**src/rtl/fp_pkg.sv**
```systemverilog
// Shared floating-point widths and the state type of the sequential mantissa divider.
package fp_pkg;

  localparam int FP32_MANT_W = 24;
  localparam int FP64_MANT_W = 53;
  localparam int FP32_EXP_W  = 8;
  localparam int FP64_EXP_W  = 11;

  typedef enum logic [1:0] {
    IDLE = 2'd0,
    BUSY = 2'd1,
    DONE = 2'd2
  } mdiv_state_t;

endpackage

```
**src/rtl/cseladd.sv**
```systemverilog
// Carry-select adder: each block precomputes its sum for carry-in 0 and 1,
// and the incoming block carry picks one of them.
module cseladd #(
  parameter int N   = 25,
  parameter int BLK = 8
) (
  input  logic [N-1:0] a,
  input  logic [N-1:0] b,
  input  logic         cin,
  output logic [N-1:0] sum,
  output logic         cout
);

  localparam int NB = (N + BLK - 1) / BLK;

  logic [NB:0] carry;

  assign carry[0] = cin;

  generate
    for (genvar gi = 0; gi < NB; gi++) begin : g_blk
      // The last block absorbs whatever width is left over.
      localparam int LO = gi * BLK;
      localparam int BW = (gi == NB - 1) ? (N - LO) : BLK;

      logic [BW:0] s0;
      logic [BW:0] s1;

      assign s0 = {1'b0, a[LO +: BW]} + {1'b0, b[LO +: BW]};
      assign s1 = {1'b0, a[LO +: BW]} + {1'b0, b[LO +: BW]} + (BW + 1)'(1);

      assign sum[LO +: BW] = carry[gi] ? s1[BW-1:0] : s0[BW-1:0];
      assign carry[gi+1]   = carry[gi] ? s1[BW] : s0[BW];
    end
  endgenerate

  assign cout = carry[NB];

endmodule

```
**src/rtl/mant_div_seq.sv**
```systemverilog
// Sequential restoring divider for normalized mantissas, one quotient bit per cycle.
// Define MANT_DIV_EARLY_TERM_EN to finish as soon as the partial remainder reaches zero.
import fp_pkg::*;

module mant_div_seq #(
  parameter int W  = FP32_MANT_W,
  parameter int QW = W + 2
) (
  input  logic          clk,
  input  logic          rst_n,
  input  logic          in_valid,
  output logic          in_ready,
  input  logic [W-1:0]  dividend,
  input  logic [W-1:0]  divisor,
  output logic          out_valid,
  input  logic          out_ready,
  output logic [QW-1:0] quotient,
  output logic          sticky,
  output logic          dz
);

  localparam int CW = $clog2(QW);

  mdiv_state_t   state_q, state_d;
  logic [W:0]    r_q, r_d;
  logic [W-1:0]  b_q, b_d;
  logic [QW-1:0] q_q, q_d;
  logic [CW-1:0] cnt_q, cnt_d;
  logic          sticky_q, sticky_d;
  logic          dz_q, dz_d;

  logic [W:0]    diff;
  logic          ge;
  logic [W:0]    r_step;
  logic [QW-1:0] q_shift;

  // R - B as R + ~B + 1; the carry-out is set exactly when R >= B.
  cseladd #(.N(W + 1)) u_sub (
    .a    (r_q),
    .b    (~{1'b0, b_q}),
    .cin  (1'b1),
    .sum  (diff),
    .cout (ge)
  );

  // R < 2B always holds, so the shifted remainder never overflows W+1 bits.
  assign r_step  = ge ? (diff << 1) : (r_q << 1);
  assign q_shift = {q_q[QW-2:0], ge};

  always_comb begin
    state_d  = state_q;
    r_d      = r_q;
    b_d      = b_q;
    q_d      = q_q;
    cnt_d    = cnt_q;
    sticky_d = sticky_q;
    dz_d     = dz_q;
    case (state_q)
      IDLE: begin
        if (in_valid) begin
          r_d      = {1'b0, dividend};
          b_d      = divisor;
          q_d      = '0;
          cnt_d    = '0;
          sticky_d = 1'b0;
          dz_d     = 1'b0;
          if (divisor == '0) begin
            dz_d    = 1'b1;
            q_d     = '1;
            state_d = DONE;
          end else begin
            state_d = BUSY;
          end
        end
      end
      BUSY: begin
        q_d   = q_shift;
        r_d   = r_step;
        cnt_d = cnt_q + CW'(1);
        if (cnt_q == CW'(QW - 1)) begin
          state_d  = DONE;
          sticky_d = (r_step != '0);
        end
`ifdef MANT_DIV_EARLY_TERM_EN
        else if (r_step == '0) begin
          // Remaining quotient bits would all be zero: left-align now.
          q_d      = q_shift << (CW'(QW - 1) - cnt_q);
          state_d  = DONE;
          sticky_d = 1'b0;
        end
`endif
      end
      DONE: begin
        if (out_ready) begin
          state_d = IDLE;
        end
      end
      default: state_d = IDLE;
    endcase
  end

  always_ff @(posedge clk or negedge rst_n) begin
    if (!rst_n) begin
      state_q  <= IDLE;
      r_q      <= '0;
      b_q      <= '0;
      q_q      <= '0;
      cnt_q    <= '0;
      sticky_q <= 1'b0;
      dz_q     <= 1'b0;
    end else begin
      state_q  <= state_d;
      r_q      <= r_d;
      b_q      <= b_d;
      q_q      <= q_d;
      cnt_q    <= cnt_d;
      sticky_q <= sticky_d;
      dz_q     <= dz_d;
    end
  end

  assign in_ready  = (state_q == IDLE);
  assign out_valid = (state_q == DONE);
  assign quotient  = q_q;
  assign sticky    = sticky_q;
  assign dz        = dz_q;

endmodule

```
**config.mk**
```make
export PLATFORM = ihp-sg13g2
export DESIGN_NAME = mant_div_seq
export DESIGN_NICKNAME = d
export VERILOG_FILES = /design/src/rtl/fp_pkg.sv /design/src/rtl/cseladd.sv /design/src/rtl/mant_div_seq.sv
export SDC_FILE = /design/constraint.sdc
export NUM_CORES = 1
export LEC_CHECK = 0
export BUFFER_PORTS_ARGS = -buffer_cell sg13g2_buf_2
export CAP_MARGIN = 20
export CORE_UTILIZATION = 39
export DETAILED_ROUTE_END_ITERATION = 8
export HOLD_SLACK_MARGIN = 0.1
export PLACE_DENSITY_LB_ADDON = 0.3
export SLEW_MARGIN = 20
export SYNTH_ARGS = -nofsm -noshare
export SYNTH_HDL_FRONTEND = slang
export SYNTH_SLANG_ARGS = --single-unit
```
**constraint.sdc**
```tcl
create_clock -name clk -period 2.7 [get_ports clk]
set_clock_uncertainty 0.1 [all_clocks]
set_input_delay 0.54 -clock clk [delete_from_list [all_inputs] [get_ports clk]]
set_output_delay 0.54 -clock clk [all_outputs]
set_load 0.005 [all_outputs]
```
==> results of run 1 <==
## routing by layer
layer	vias up	part of all wire (%)
Metal3	122	47
Metal4	0	2.8
Metal5	-	0
Metal1	2977	-
Metal2	2591	50
## worst paths after layout
path,end,depth (start not counted)
max,sticky$_DFFE_PN0P_,14
min,quotient[19]$_DFFE_PN0P_,2
max reg2reg,sticky$_DFFE_PN0P_,14
min reg2reg,quotient[19]$_DFFE_PN0P_,2
max in group asynchronous,b_q[14]$_DFFE_PN0P_,3
min in group asynchronous,quotient[6]$_DFFE_PN0P_,1
## placed cells by master (no fill, tap or decap), types with 4 or more instances in the layout
master and instances:
nor3_1 29, a21o_1 14, nand3_1 17, nand3b_1 4, xnor2_1 37, dfrbpq_1 82
inv_1 78, nor2b_1 29, xor2_1 11, buf_2 85, a22oi_1 53, a221oi_1 17
nand4_1 8, or3_1 7, nand2b_1 31, buf_16 16, nand2_1 74, o21ai_1 60
nor2_1 60, a21oi_1 36, buf_1 76, and2_1 10, mux2_1 37, nor4_1 12
## worst min-delay path, cell delays in order, from the launching register on
cell and delay (ns):
dfrbpq_1 0.18, nand2_1 0.04, a22oi_1 0.04
## cell families (layout without fill, tap and decap cells)
group	after synthesis	after routing	synth area share, %
buffers and inverters	124	257	8.12
flip-flops	84	84	37.8
multiplexers	37	37	6.17
AO/OA/AOI/OAI	183	183	17.6
AND/OR/NAND/NOR	297	297	23.9
XOR/XNOR	48	48	6.40
## through the flow
stage | instances | setup TNS, ns
final | 906 | 0
after global routing | 906 | -0.0147
after CTS | 893 | 0
after detailed placement | 864 | 0
after global placement | 864 | 0
after floorplan | 773 | 0
## sequential cells by signal, summed over array words and instances, names as in the netlist
signal / count
cnt_q: 5
r_q: 25
sticky: 1
dz: 1
quotient: 26
b_q: 24
state_q: 2
## area by class of cell
cell class	count	share of cell area (%)
Clock buffer	17	5.98
Multi-Input combinational cell	565	47.0
Inverter	66	2.87
Timing Repair Buffer	162	10.8
Clock inverter	12	0.522
Sequential cell	84	32.9
## what timing repair did
item                       CTS  global route
setup buffers                0            13
resized for setup            0             3
setup endpoints to repair    0             6
==> run summary, run 1 <==
Status: finished, violations left
Failing checks: fanout limit
Top-area cell type share of the netlist area: 37.8%
Yosys warns: 1
FMAX: 392 MHz
Critical path data required time: 2.78 ns
Tap Cells: 0
Global-route wire length before repair: 37.6 mm
Via/cell ratio: 6.28
Design Area, Final: 12500 um^2
Slew HR: 85.6%
Top delay family on crit path: simple AND/OR/NAND/NOR gates
ANT cells: 0
Ys flop type: dfrbpq_1
Synth cell count leaders: dfrbpq_1 (84), nand2_1 (74), inv_1 (66)
Vias: 5690
Wire per inst: 26.8 um
Total track usage: 7.91%
Reg2reg setup slack: 0.15 ns
Mapped Area: 10900 um^2
Starting Density: 40.2%
Utilization after layout: 46.3%
Area Overhead vs Synth: 15.1%
Distinct cells, synth: 34
Area occupied by registers: 4120 um^2
Core outline area: 27100 um^2
DR WL Metal4: 670 um
Largest net degree at the start of global routing: 17
Syn nets: 825
DIE HEIGHT: 202 um
Die X-Extent: 202 um
DIE AREA: 40800 um^2
Critical path's slowest cell: a221oi_1
Worst skew pair latency: 0.30 ns
Worst r2r src: r_q[8]$_DFFE_PN0P_
Clk root buf: buf_8
CTS tree: built
Nets: 948
Length of routed Metal3 wiring: 11.4 mm
WL Metal2: 12.2 mm
Slowest stage delay, CP: 0.24 ns
HP Class: flop to flop
Yosys top cell by area: dfrbpq_1
Sequential share of the synthesized area: 37.8%
Area occupied by multi-input gates: 5880 um^2
Worst Tran Pin Value: 0.361 ns
CTS H-Tree Depth: 4
Reg clk slew, reported paths: 0.03 ns
Antenna violations before repair: 0
Final Setup Violations: 0
GRT Max-Usage Layer: Metal2
Hpwl dp: 19.1 mm
Crit. End Element: flop
GR Util Metal2: 18.6%
Tmin final: 2.55 ns
Worst-path cell chain: nor2b_2 -> a221oi_1 -> nand3_1 -> a21oi_2 -> a221oi_1 -> or3_1 -> a21o_2 -> buf_8 -> a221oi_1 -> or4_1 -> and4_1 -> nand4_1 -> nor4_2 -> nor2_1
CP most frequent cell: a221oi_1
Metal4 Use GR: 0%
Grt Metal3 use: 13.5%
Share of cells above drive strength 1: 12.6%
Clock buffer depth: 2
Initial DRC count: 324
Number of detailed-route iterations in the first pass: 5
CP startpoint kind: flop
Buffers on Ports: 81
Total Wirelength: 24.3 mm
Mean area per synthesized cell: 14.1 um^2
CP Max Fanout: 6
# fillers: 1653
GRT overflow: 0
Yosys reg bits: 84
Final Slew Violations: 0
Setup CP Type: flop to flop
Residual DRC: 0
Mapped Cells: 773
Number of global-route vias before repair: 5802
Ports: 82
Final Hold Fails: 0
Pre-CTS setup slack: 0.0927 ns
Max-fanout violation count: 1
Count leader, synth: dfrbpq_1
Maxcap violations: 0
FP Rows: 43
Worst setup margin: 0.147 ns
Fin Hold WS: 0.200 ns
Top post-synthesis cells by area: dfrbpq_1 (38%), mux2_1 (6.2%), a22oi_1 (5.3%)
Worst Setup SP: r_q[8]$_DFFE_PN0P_
Arrival @ worst endpoint: 2.63 ns
CTS Hold Buffers Added: 0
Worst Hold Launch: quotient[18]$_DFFE_PN0P_
Num Clock Sinks: 84
Bufs and invs on worst path: 1
Final Cycle Share: 94.6%
GP Congestion: 0.493
Area after DPL: 11600 um^2
TritonCTS buffer count: 17
DRT antenna net count: 0
Power of run 1 is left out: the tool's default activity adds up to more than one toggle a clock period on the data nets, which glitch-free logic cannot reach.
==> inputs of run 2 (changes only) <==
Settings changed: GPL_TIMING_DRIVEN set to 0, PLACE_DENSITY set to 0.58, PLACE_DENSITY_LB_ADDON 0.3 to unset.
==> run 2 against run 1 <==
Compared with the run above:
- core utilization is 2.6 points higher
- the run ends with fanout limit, setup timing unresolved
- largest cell class unchanged
- via count is 2.9% higher
- critical endpoint unchanged
- final area is 5.6% higher
- die area stayed put
- sequential cell count stayed put
- register-to-register slack worse by 0.16 ns
==> run summary, run 2 (same netlist as run 1, synthesis figures left out) <==
Status: finished, violations left (unchanged)
Failing checks: fanout limit, setup timing (was fanout limit)
Max-fanout violation count: 1 (unchanged)
Reg2reg setup slack: -0.02 ns (was 0.15 ns)
Ports: 82 (unchanged)
# fillers: 1654 (was 1653)
CTS Hold Buffers Added: 0 (unchanged)
Core outline area: 27100 um^2 (unchanged)
Slowest stage delay, CP: 0.22 ns (was 0.24 ns)
Maxcap violations: 0 (unchanged)
FMAX: 368 MHz (was 392 MHz)
CTS H-Tree Depth: 4 (unchanged)
Worst skew pair latency: 0.30 ns (about the same)
Crit. End Element: flop (unchanged)
Area after DPL: 12000 um^2 (was 11600 um^2)
R2R Path End: sticky$_DFFE_PN0P_ (unchanged)
Most frequent cells in the layout: buf_1 (117), buf_2 (88), dfrbpq_1 (84) (was buf_2 (85), dfrbpq_1 (82), inv_1 (78))
Clk root buf: buf_8 (unchanged)
Worst Hold Launch: dz$_DFFE_PN0P_ (was quotient[18]$_DFFE_PN0P_)
RSZ-0062 raised after global routing: true
Global-route wire length before repair: 40.0 mm (was 37.6 mm)
Die X-Extent: 202 um (unchanged)
Tap Cells: 0 (unchanged)
Critical path's slowest cell: a221oi_1 (unchanged)
Worst Tran Pin Value: 0.487 ns (was 0.361 ns)
Total Wirelength: 26.3 mm (was 24.3 mm)
Final Slew Violations: 0 (unchanged)
Largest register FFs: 26 (unchanged)
Worst Hold End: dz$_DFFE_PN0P_ (was quotient[19]$_DFFE_PN0P_)
Worst r2r src: r_q[9]$_DFFE_PN0P_ (was r_q[8]$_DFFE_PN0P_)
DIE AREA: 40800 um^2 (unchanged)
DRT antenna net count: 0 (unchanged)
GRT overflow: 0 (unchanged)
TNS Setup: -0.0158 ns (was 0 ns)
Tmin final: 2.72 ns (was 2.55 ns)
CP Max Fanout: 6 (unchanged)
Vias: 5857 (was 5690)
Worst setup margin: -0.0158 ns (was 0.147 ns)
Buffers on Ports: 80 (was 81)
Num Clock Sinks: 84 (unchanged)
Residual DRC: 0 (unchanged)
Worst Reg-to-Reg Cells: 18 (was 14)
Total track usage: 8.58% (was 7.91%)
Area Overhead vs Synth: 21.5% (was 15.1%)
DIE HEIGHT: 202 um (unchanged)
Arrival @ worst endpoint: 2.79 ns (was 2.63 ns)
ANT cells: 0 (unchanged)
Clock buffer depth: 2 (unchanged)
Final Cycle Share: 101% (was 94.6%)
TritonCTS buffer count: 17 (unchanged)
Number of global-route vias before repair: 6018 (was 5802)
CP most frequent cell: buf_8 (was a221oi_1)
GP Congestion: 0.497 (was 0.493)
Final Hold Fails: 0 (unchanged)
Largest net degree at the start of global routing: 17 (unchanged)
WL Metal2: 13.4 mm (was 12.2 mm)
Cell count of the worst hold path: 2 (unchanged)
Worst-path cell chain: buf_8 -> nand2b_1 -> a221oi_1 -> nand3_1 -> buf_1 -> a21oi_2 -> mux2_1 -> a22oi_1 -> a21o_2 -> buf_8 -> buf_16 -> a21oi_2 -> buf_2 -> buf_8 -> o21ai_1 -> nand4_1 -> nor4_2 -> nor2_1 (was nor2b_2 -> a221oi_1 -> nand3_1 -> a21oi_2 -> a221oi_1 -> or3_1 -> a21o_2 -> buf_8 -> a221oi_1 -> or4_1 -> and4_1 -> nand4_1 -> nor4_2 -> nor2_1)
Wire per inst: 27.3 um (was 26.8 um)
Reg clk slew, reported paths: 0.03 ns (about the same)
Critical path data required time: 2.78 ns (about the same)
CP startpoint kind: flop (unchanged)
Number of detailed-route iterations in the first pass: 4 (was 5)
Most common cell after layout, fill and taps aside: buf_1 (was buf_2)
Starting Density: 40.2% (unchanged)
Length of routed Metal3 wiring: 12.3 mm (was 11.4 mm)
Final Setup Violations: 1 (was 0)
CTS tree: built (unchanged)
DR WL Metal4: 599 um (was 670 um)
Fin Hold WS: 0.191 ns (was 0.200 ns)
Nets: 1006 (was 948)
Antenna violations before repair: 0 (unchanged)
Hpwl dp: 20.7 mm (was 19.1 mm)
Share of cells above drive strength 1: 14.3% (was 12.6%)
Pre-CTS setup slack: -0.436 ns (was 0.0927 ns)
Slew HR: 80.6% (was 85.6%)
Design Area, Final: 13200 um^2 (was 12500 um^2)
Setup CP Type: flop to flop (unchanged)
Initial DRC count: 274 (was 324)
HP Class: flop to flop (unchanged)
Via/cell ratio: 6.08 (was 6.28)
FP Rows: 43 (unchanged)
-- run 2: cell types whose count changed in the layout (fill, tap and decap cells not counted), sizes merged --
cell,previous run,this run
buf,179,237
-- run 2: final cells by class --
type,instances,area (um^2),area share [%]
Sequential cell,84,4120,31.1
Clock buffer,17,749,5.67
Buffer,58,553,4.19
Timing Repair Buffer,162,1450,10.9
Multi-Input combinational cell,565,5930,44.9
Inverter,66,359,2.72
Clock inverter,12,65.3,0.494
-- run 2: repair_timing --
item / 4_1_cts / 5_1_grt
pin swaps: 14 / 20
setup buffers: 12 / 21
endpoints found under the setup margin: 14 / 12
hold endpoints to repair: 0 / 0
gates resized for setup: 11 / 21
-- run 2: worst max-delay path: cells and delay by family (launching register included) --
kind | cells | cell delay [ns]
DFF | 1 | 0.18
buffers and inverters | 6 | 0.52
and+or+nand+nor | 5 | 0.73
AOI/OAI and AO/OA | 6 | 0.85
muxes | 1 | 0.21
-- run 2: how the worst max path moves through the flow --
| stage | start | endpoint | slack (ns) | cells after the start |
|---|---|---|---|---|
| after detailed placement | r_q[8]$_DFFE_PN0P_ | sticky$_DFFE_PN0P_ | -0.44 | 17 |
| after global routing | r_q[9]$_DFFE_PN0P_ | sticky$_DFFE_PN0P_ | -0.21 | 18 |
| final | r_q[9]$_DFFE_PN0P_ | sticky$_DFFE_PN0P_ | -0.02 | 18 |
| after floorplan | r_q[9]$_DFFE_PN0P_ | sticky$_DFFE_PN0P_ | 0.45 | 15 |
| after CTS | r_q[8]$_DFFE_PN0P_ | sticky$_DFFE_PN0P_ | -0.02 | 20 |
| after global placement | r_q[18]$_DFFE_PN0P_ | sticky$_DFFE_PN0P_ | -0.1 | 14 |
-- run 2: through the flow --
step                      instances  utilization [%]
after floorplan                 773                -
after global placement          853             42.9
after detailed placement        903             44.2
after CTS                       944             47.7
after global routing            964             48.8
final                           964             48.8
-- run 2: layer usage --
layer | vias up | global-route usage (%) | part of all wire (%)
Metal1 | 3095 | - | -
Metal2 | 2680 | 19.7 | 51
Metal3 | 82 | 14.6 | 47
Metal4 | 0 | 0.563 | 2.3
Metal5 | - | 0 | 0
Power of run 2 is left out for the same reason.
==> inputs of run 3 (changes only) <==
Settings changed: CELL_PAD_IN_SITES_DETAIL_PLACEMENT set to 1, CELL_PAD_IN_SITES_GLOBAL_PLACEMENT set to 2, CORE_UTILIZATION 39 to 38, PLACE_DENSITY 0.58 to 0.83.
==> run 3 against run 2 <==
Compared with the run above:
- the run still ends with fanout limit, setup timing unresolved
- sequential share of layout area is 0.099 points higher
- cell count is 0.83% higher
- via count is 4.0% higher
- sequential cell count stayed put
- fmax is 0.52% higher
- critical path type unchanged
==> run summary, run 3 (same netlist as run 1, synthesis figures left out) <==
Status: finished, violations left (unchanged)
Failing checks: fanout limit, setup timing (unchanged)
DIE HEIGHT: 204 um (was 202 um)
Final Hold Fails: 0 (unchanged)
Core outline area: 28000 um^2 (was 27100 um^2)
Wire per inst: 31.0 um (was 27.3 um)
Pre-CTS setup slack: -0.581 ns (was -0.436 ns)
Die X-Extent: 204 um (was 202 um)
Area after DPL: 12000 um^2 (unchanged)
CP startpoint kind: flop (unchanged)
TNS Setup: -0.00176 ns (was -0.0158 ns)
Residual DRC: 0 (unchanged)
DRT antenna net count: 0 (unchanged)
Initial DRC count: 328 (was 274)
Total track usage: 9.66% (was 8.58%)
Final Slew Violations: 0 (unchanged)
Number of global-route vias before repair: 6397 (was 6018)
Clk root buf: buf_8 (unchanged)
Clock buffer depth: 2 (unchanged)
Crit. End Element: flop (unchanged)
Placed cells: 903 (unchanged)
Buffers on Ports: 80 (unchanged)
TritonCTS buffer count: 17 (unchanged)
Worst Setup SP: r_q[9]$_DFFE_PN0P_ (unchanged)
Reg clk slew, reported paths: 0.03 ns (about the same)
Slew HR: 86.1% (was 80.6%)
DIE AREA: 41700 um^2 (was 40800 um^2)
FMAX: 370 MHz (was 368 MHz)
CTS H-Tree Depth: 4 (unchanged)
Final Cycle Share: 100% (was 101%)
Antenna violations before repair: 0 (unchanged)
Ports: 82 (unchanged)
Nets: 1014 (was 1006)
Final Setup Violations: 1 (unchanged)
Via/cell ratio: 6.27 (was 6.08)
FP Rows: 44 (was 43)
Hpwl dp: 23.8 mm (was 20.7 mm)
Area Overhead vs Synth: 21.1% (was 21.5%)
Num Clock Sinks: 84 (unchanged)
Starting Density: 38.8% (was 40.2%)
RSZ-0062 raised after global routing: true (unchanged)
Critical path data required time: 2.78 ns (about the same)
Global-route wire length before repair: 45.6 mm (was 40.0 mm)
Number of detailed-route iterations in the first pass: 4 (unchanged)
Design Area, Final: 13200 um^2 (about the same)
Arrival @ worst endpoint: 2.78 ns (was 2.79 ns)
GP Congestion: 0.509 (was 0.497)
Total Wirelength: 30.1 mm (was 26.3 mm)
Vias: 6094 (was 5857)
Setup CP Type: flop to flop (unchanged)
Largest register FFs: 26 (unchanged)
CP Max Fanout: 7 (was 6)
Largest net degree at the start of global routing: 17 (unchanged)
Share of cells above drive strength 1: 13.6% (was 14.3%)
Tmin final: 2.70 ns (was 2.72 ns)
HP Class: flop to flop (unchanged)
Worst Tran Pin Value: 0.349 ns (was 0.487 ns)
ANT cells: 0 (unchanged)
GRT overflow: 0 (unchanged)
Count of non-filler cells in the finished layout: 972 (was 964)
Most frequent cells in the layout: buf_1 (126), buf_2 (90), dfrbpq_1 (84) (was buf_1 (117), buf_2 (88), dfrbpq_1 (84))
Worst setup margin: -0.00176 ns (was -0.0158 ns)
Max-fanout violation count: 1 (unchanged)
Maxcap violations: 0 (unchanged)
Worst skew pair latency: 0.31 ns (was 0.30 ns)
Most common cell after layout, fill and taps aside: buf_1 (unchanged)
Tap Cells: 0 (unchanged)
CTS tree: built (unchanged)
Worst Hold Launch: dz$_DFFE_PN0P_ (unchanged)
Worst r2r src: r_q[9]$_DFFE_PN0P_ (unchanged)
-- run 3: cell types whose count changed in the layout (fill, tap and decap cells not counted), sizes merged --
cell / change
buf: +8
-- run 3: path summary, 6_finish.rpt --
path	to	slack [ns]	cells past startpoint
min reg2reg	dz$_DFFE_PN0P_	0.20	2
min in group asynchronous	b_q[22]$_DFFE_PN0P_	0.54	2
max	sticky$_DFFE_PN0P_	-0.002	21
max in group asynchronous	cnt_q[1]$_DFFE_PN0P_	1.21	5
min	dz$_DFFE_PN0P_	0.20	2
max reg2reg	sticky$_DFFE_PN0P_	-0.002	21
-- run 3: final cells by class --
type | instances | area [um^2]
fill | 2042 | 14800
multi-input combinational | 565 | 5910
sequential | 84 | 4120
timing repair buffer | 171 | 1480
clock buffer | 17 | 749
buffer | 57 | 506
inverter | 66 | 359
clock inverter | 12 | 65.3
-- run 3: per-stage QoR --
| stage | hold WS, ns | util (%) |
|---|---|---|
| floorplan | 0.170 | - |
| global placement | 0.178 | 41.4 |
| detailed placement | 0.193 | 42.7 |
| CTS | 0.202 | 46.5 |
| global route | 0.216 | 47.0 |
| finish | 0.199 | 47.0 |
-- run 3: layer usage --
metal   part of all wire [%]  vias to the layer above  track usage, %  wire length (um)
Metal2                    54                     2866            24.6             16200
Metal4                   3.1                        4           0.256               919
Metal3                    43                      112            14.9             13000
Metal1                     -                     3112               -                 -
Metal5                 0.086                        -               0                26
-- run 3: what timing repair did --
item                                    4_1_cts  5_1_grt
hold buffers                                  0        0
endpoints found under the setup margin       21        9
gates resized for setup                      13        7
pin swaps                                    14       15
setup buffers                                26       16
-- run 3: critical path: stages, from the launching register on --
cell and delay (ns):
dfrbpq_1 0.18, buf_8 0.08, nand2b_1 0.10, a221oi_1 0.15, buf_2 0.13, a221oi_1 0.07
buf_2 0.11, a21oi_2 0.13, buf_1 0.10, a221oi_1 0.07, or3_1 0.18, a21o_2 0.16
buf_8 0.09, a21oi_2 0.13, buf_8 0.12, buf_16 0.07, buf_1 0.08, a22oi_1 0.08
o21ai_1 0.11, nand4_1 0.18, nor4_2 0.11, nor2_1 0.05
Power of run 3 is left out for the same reason.
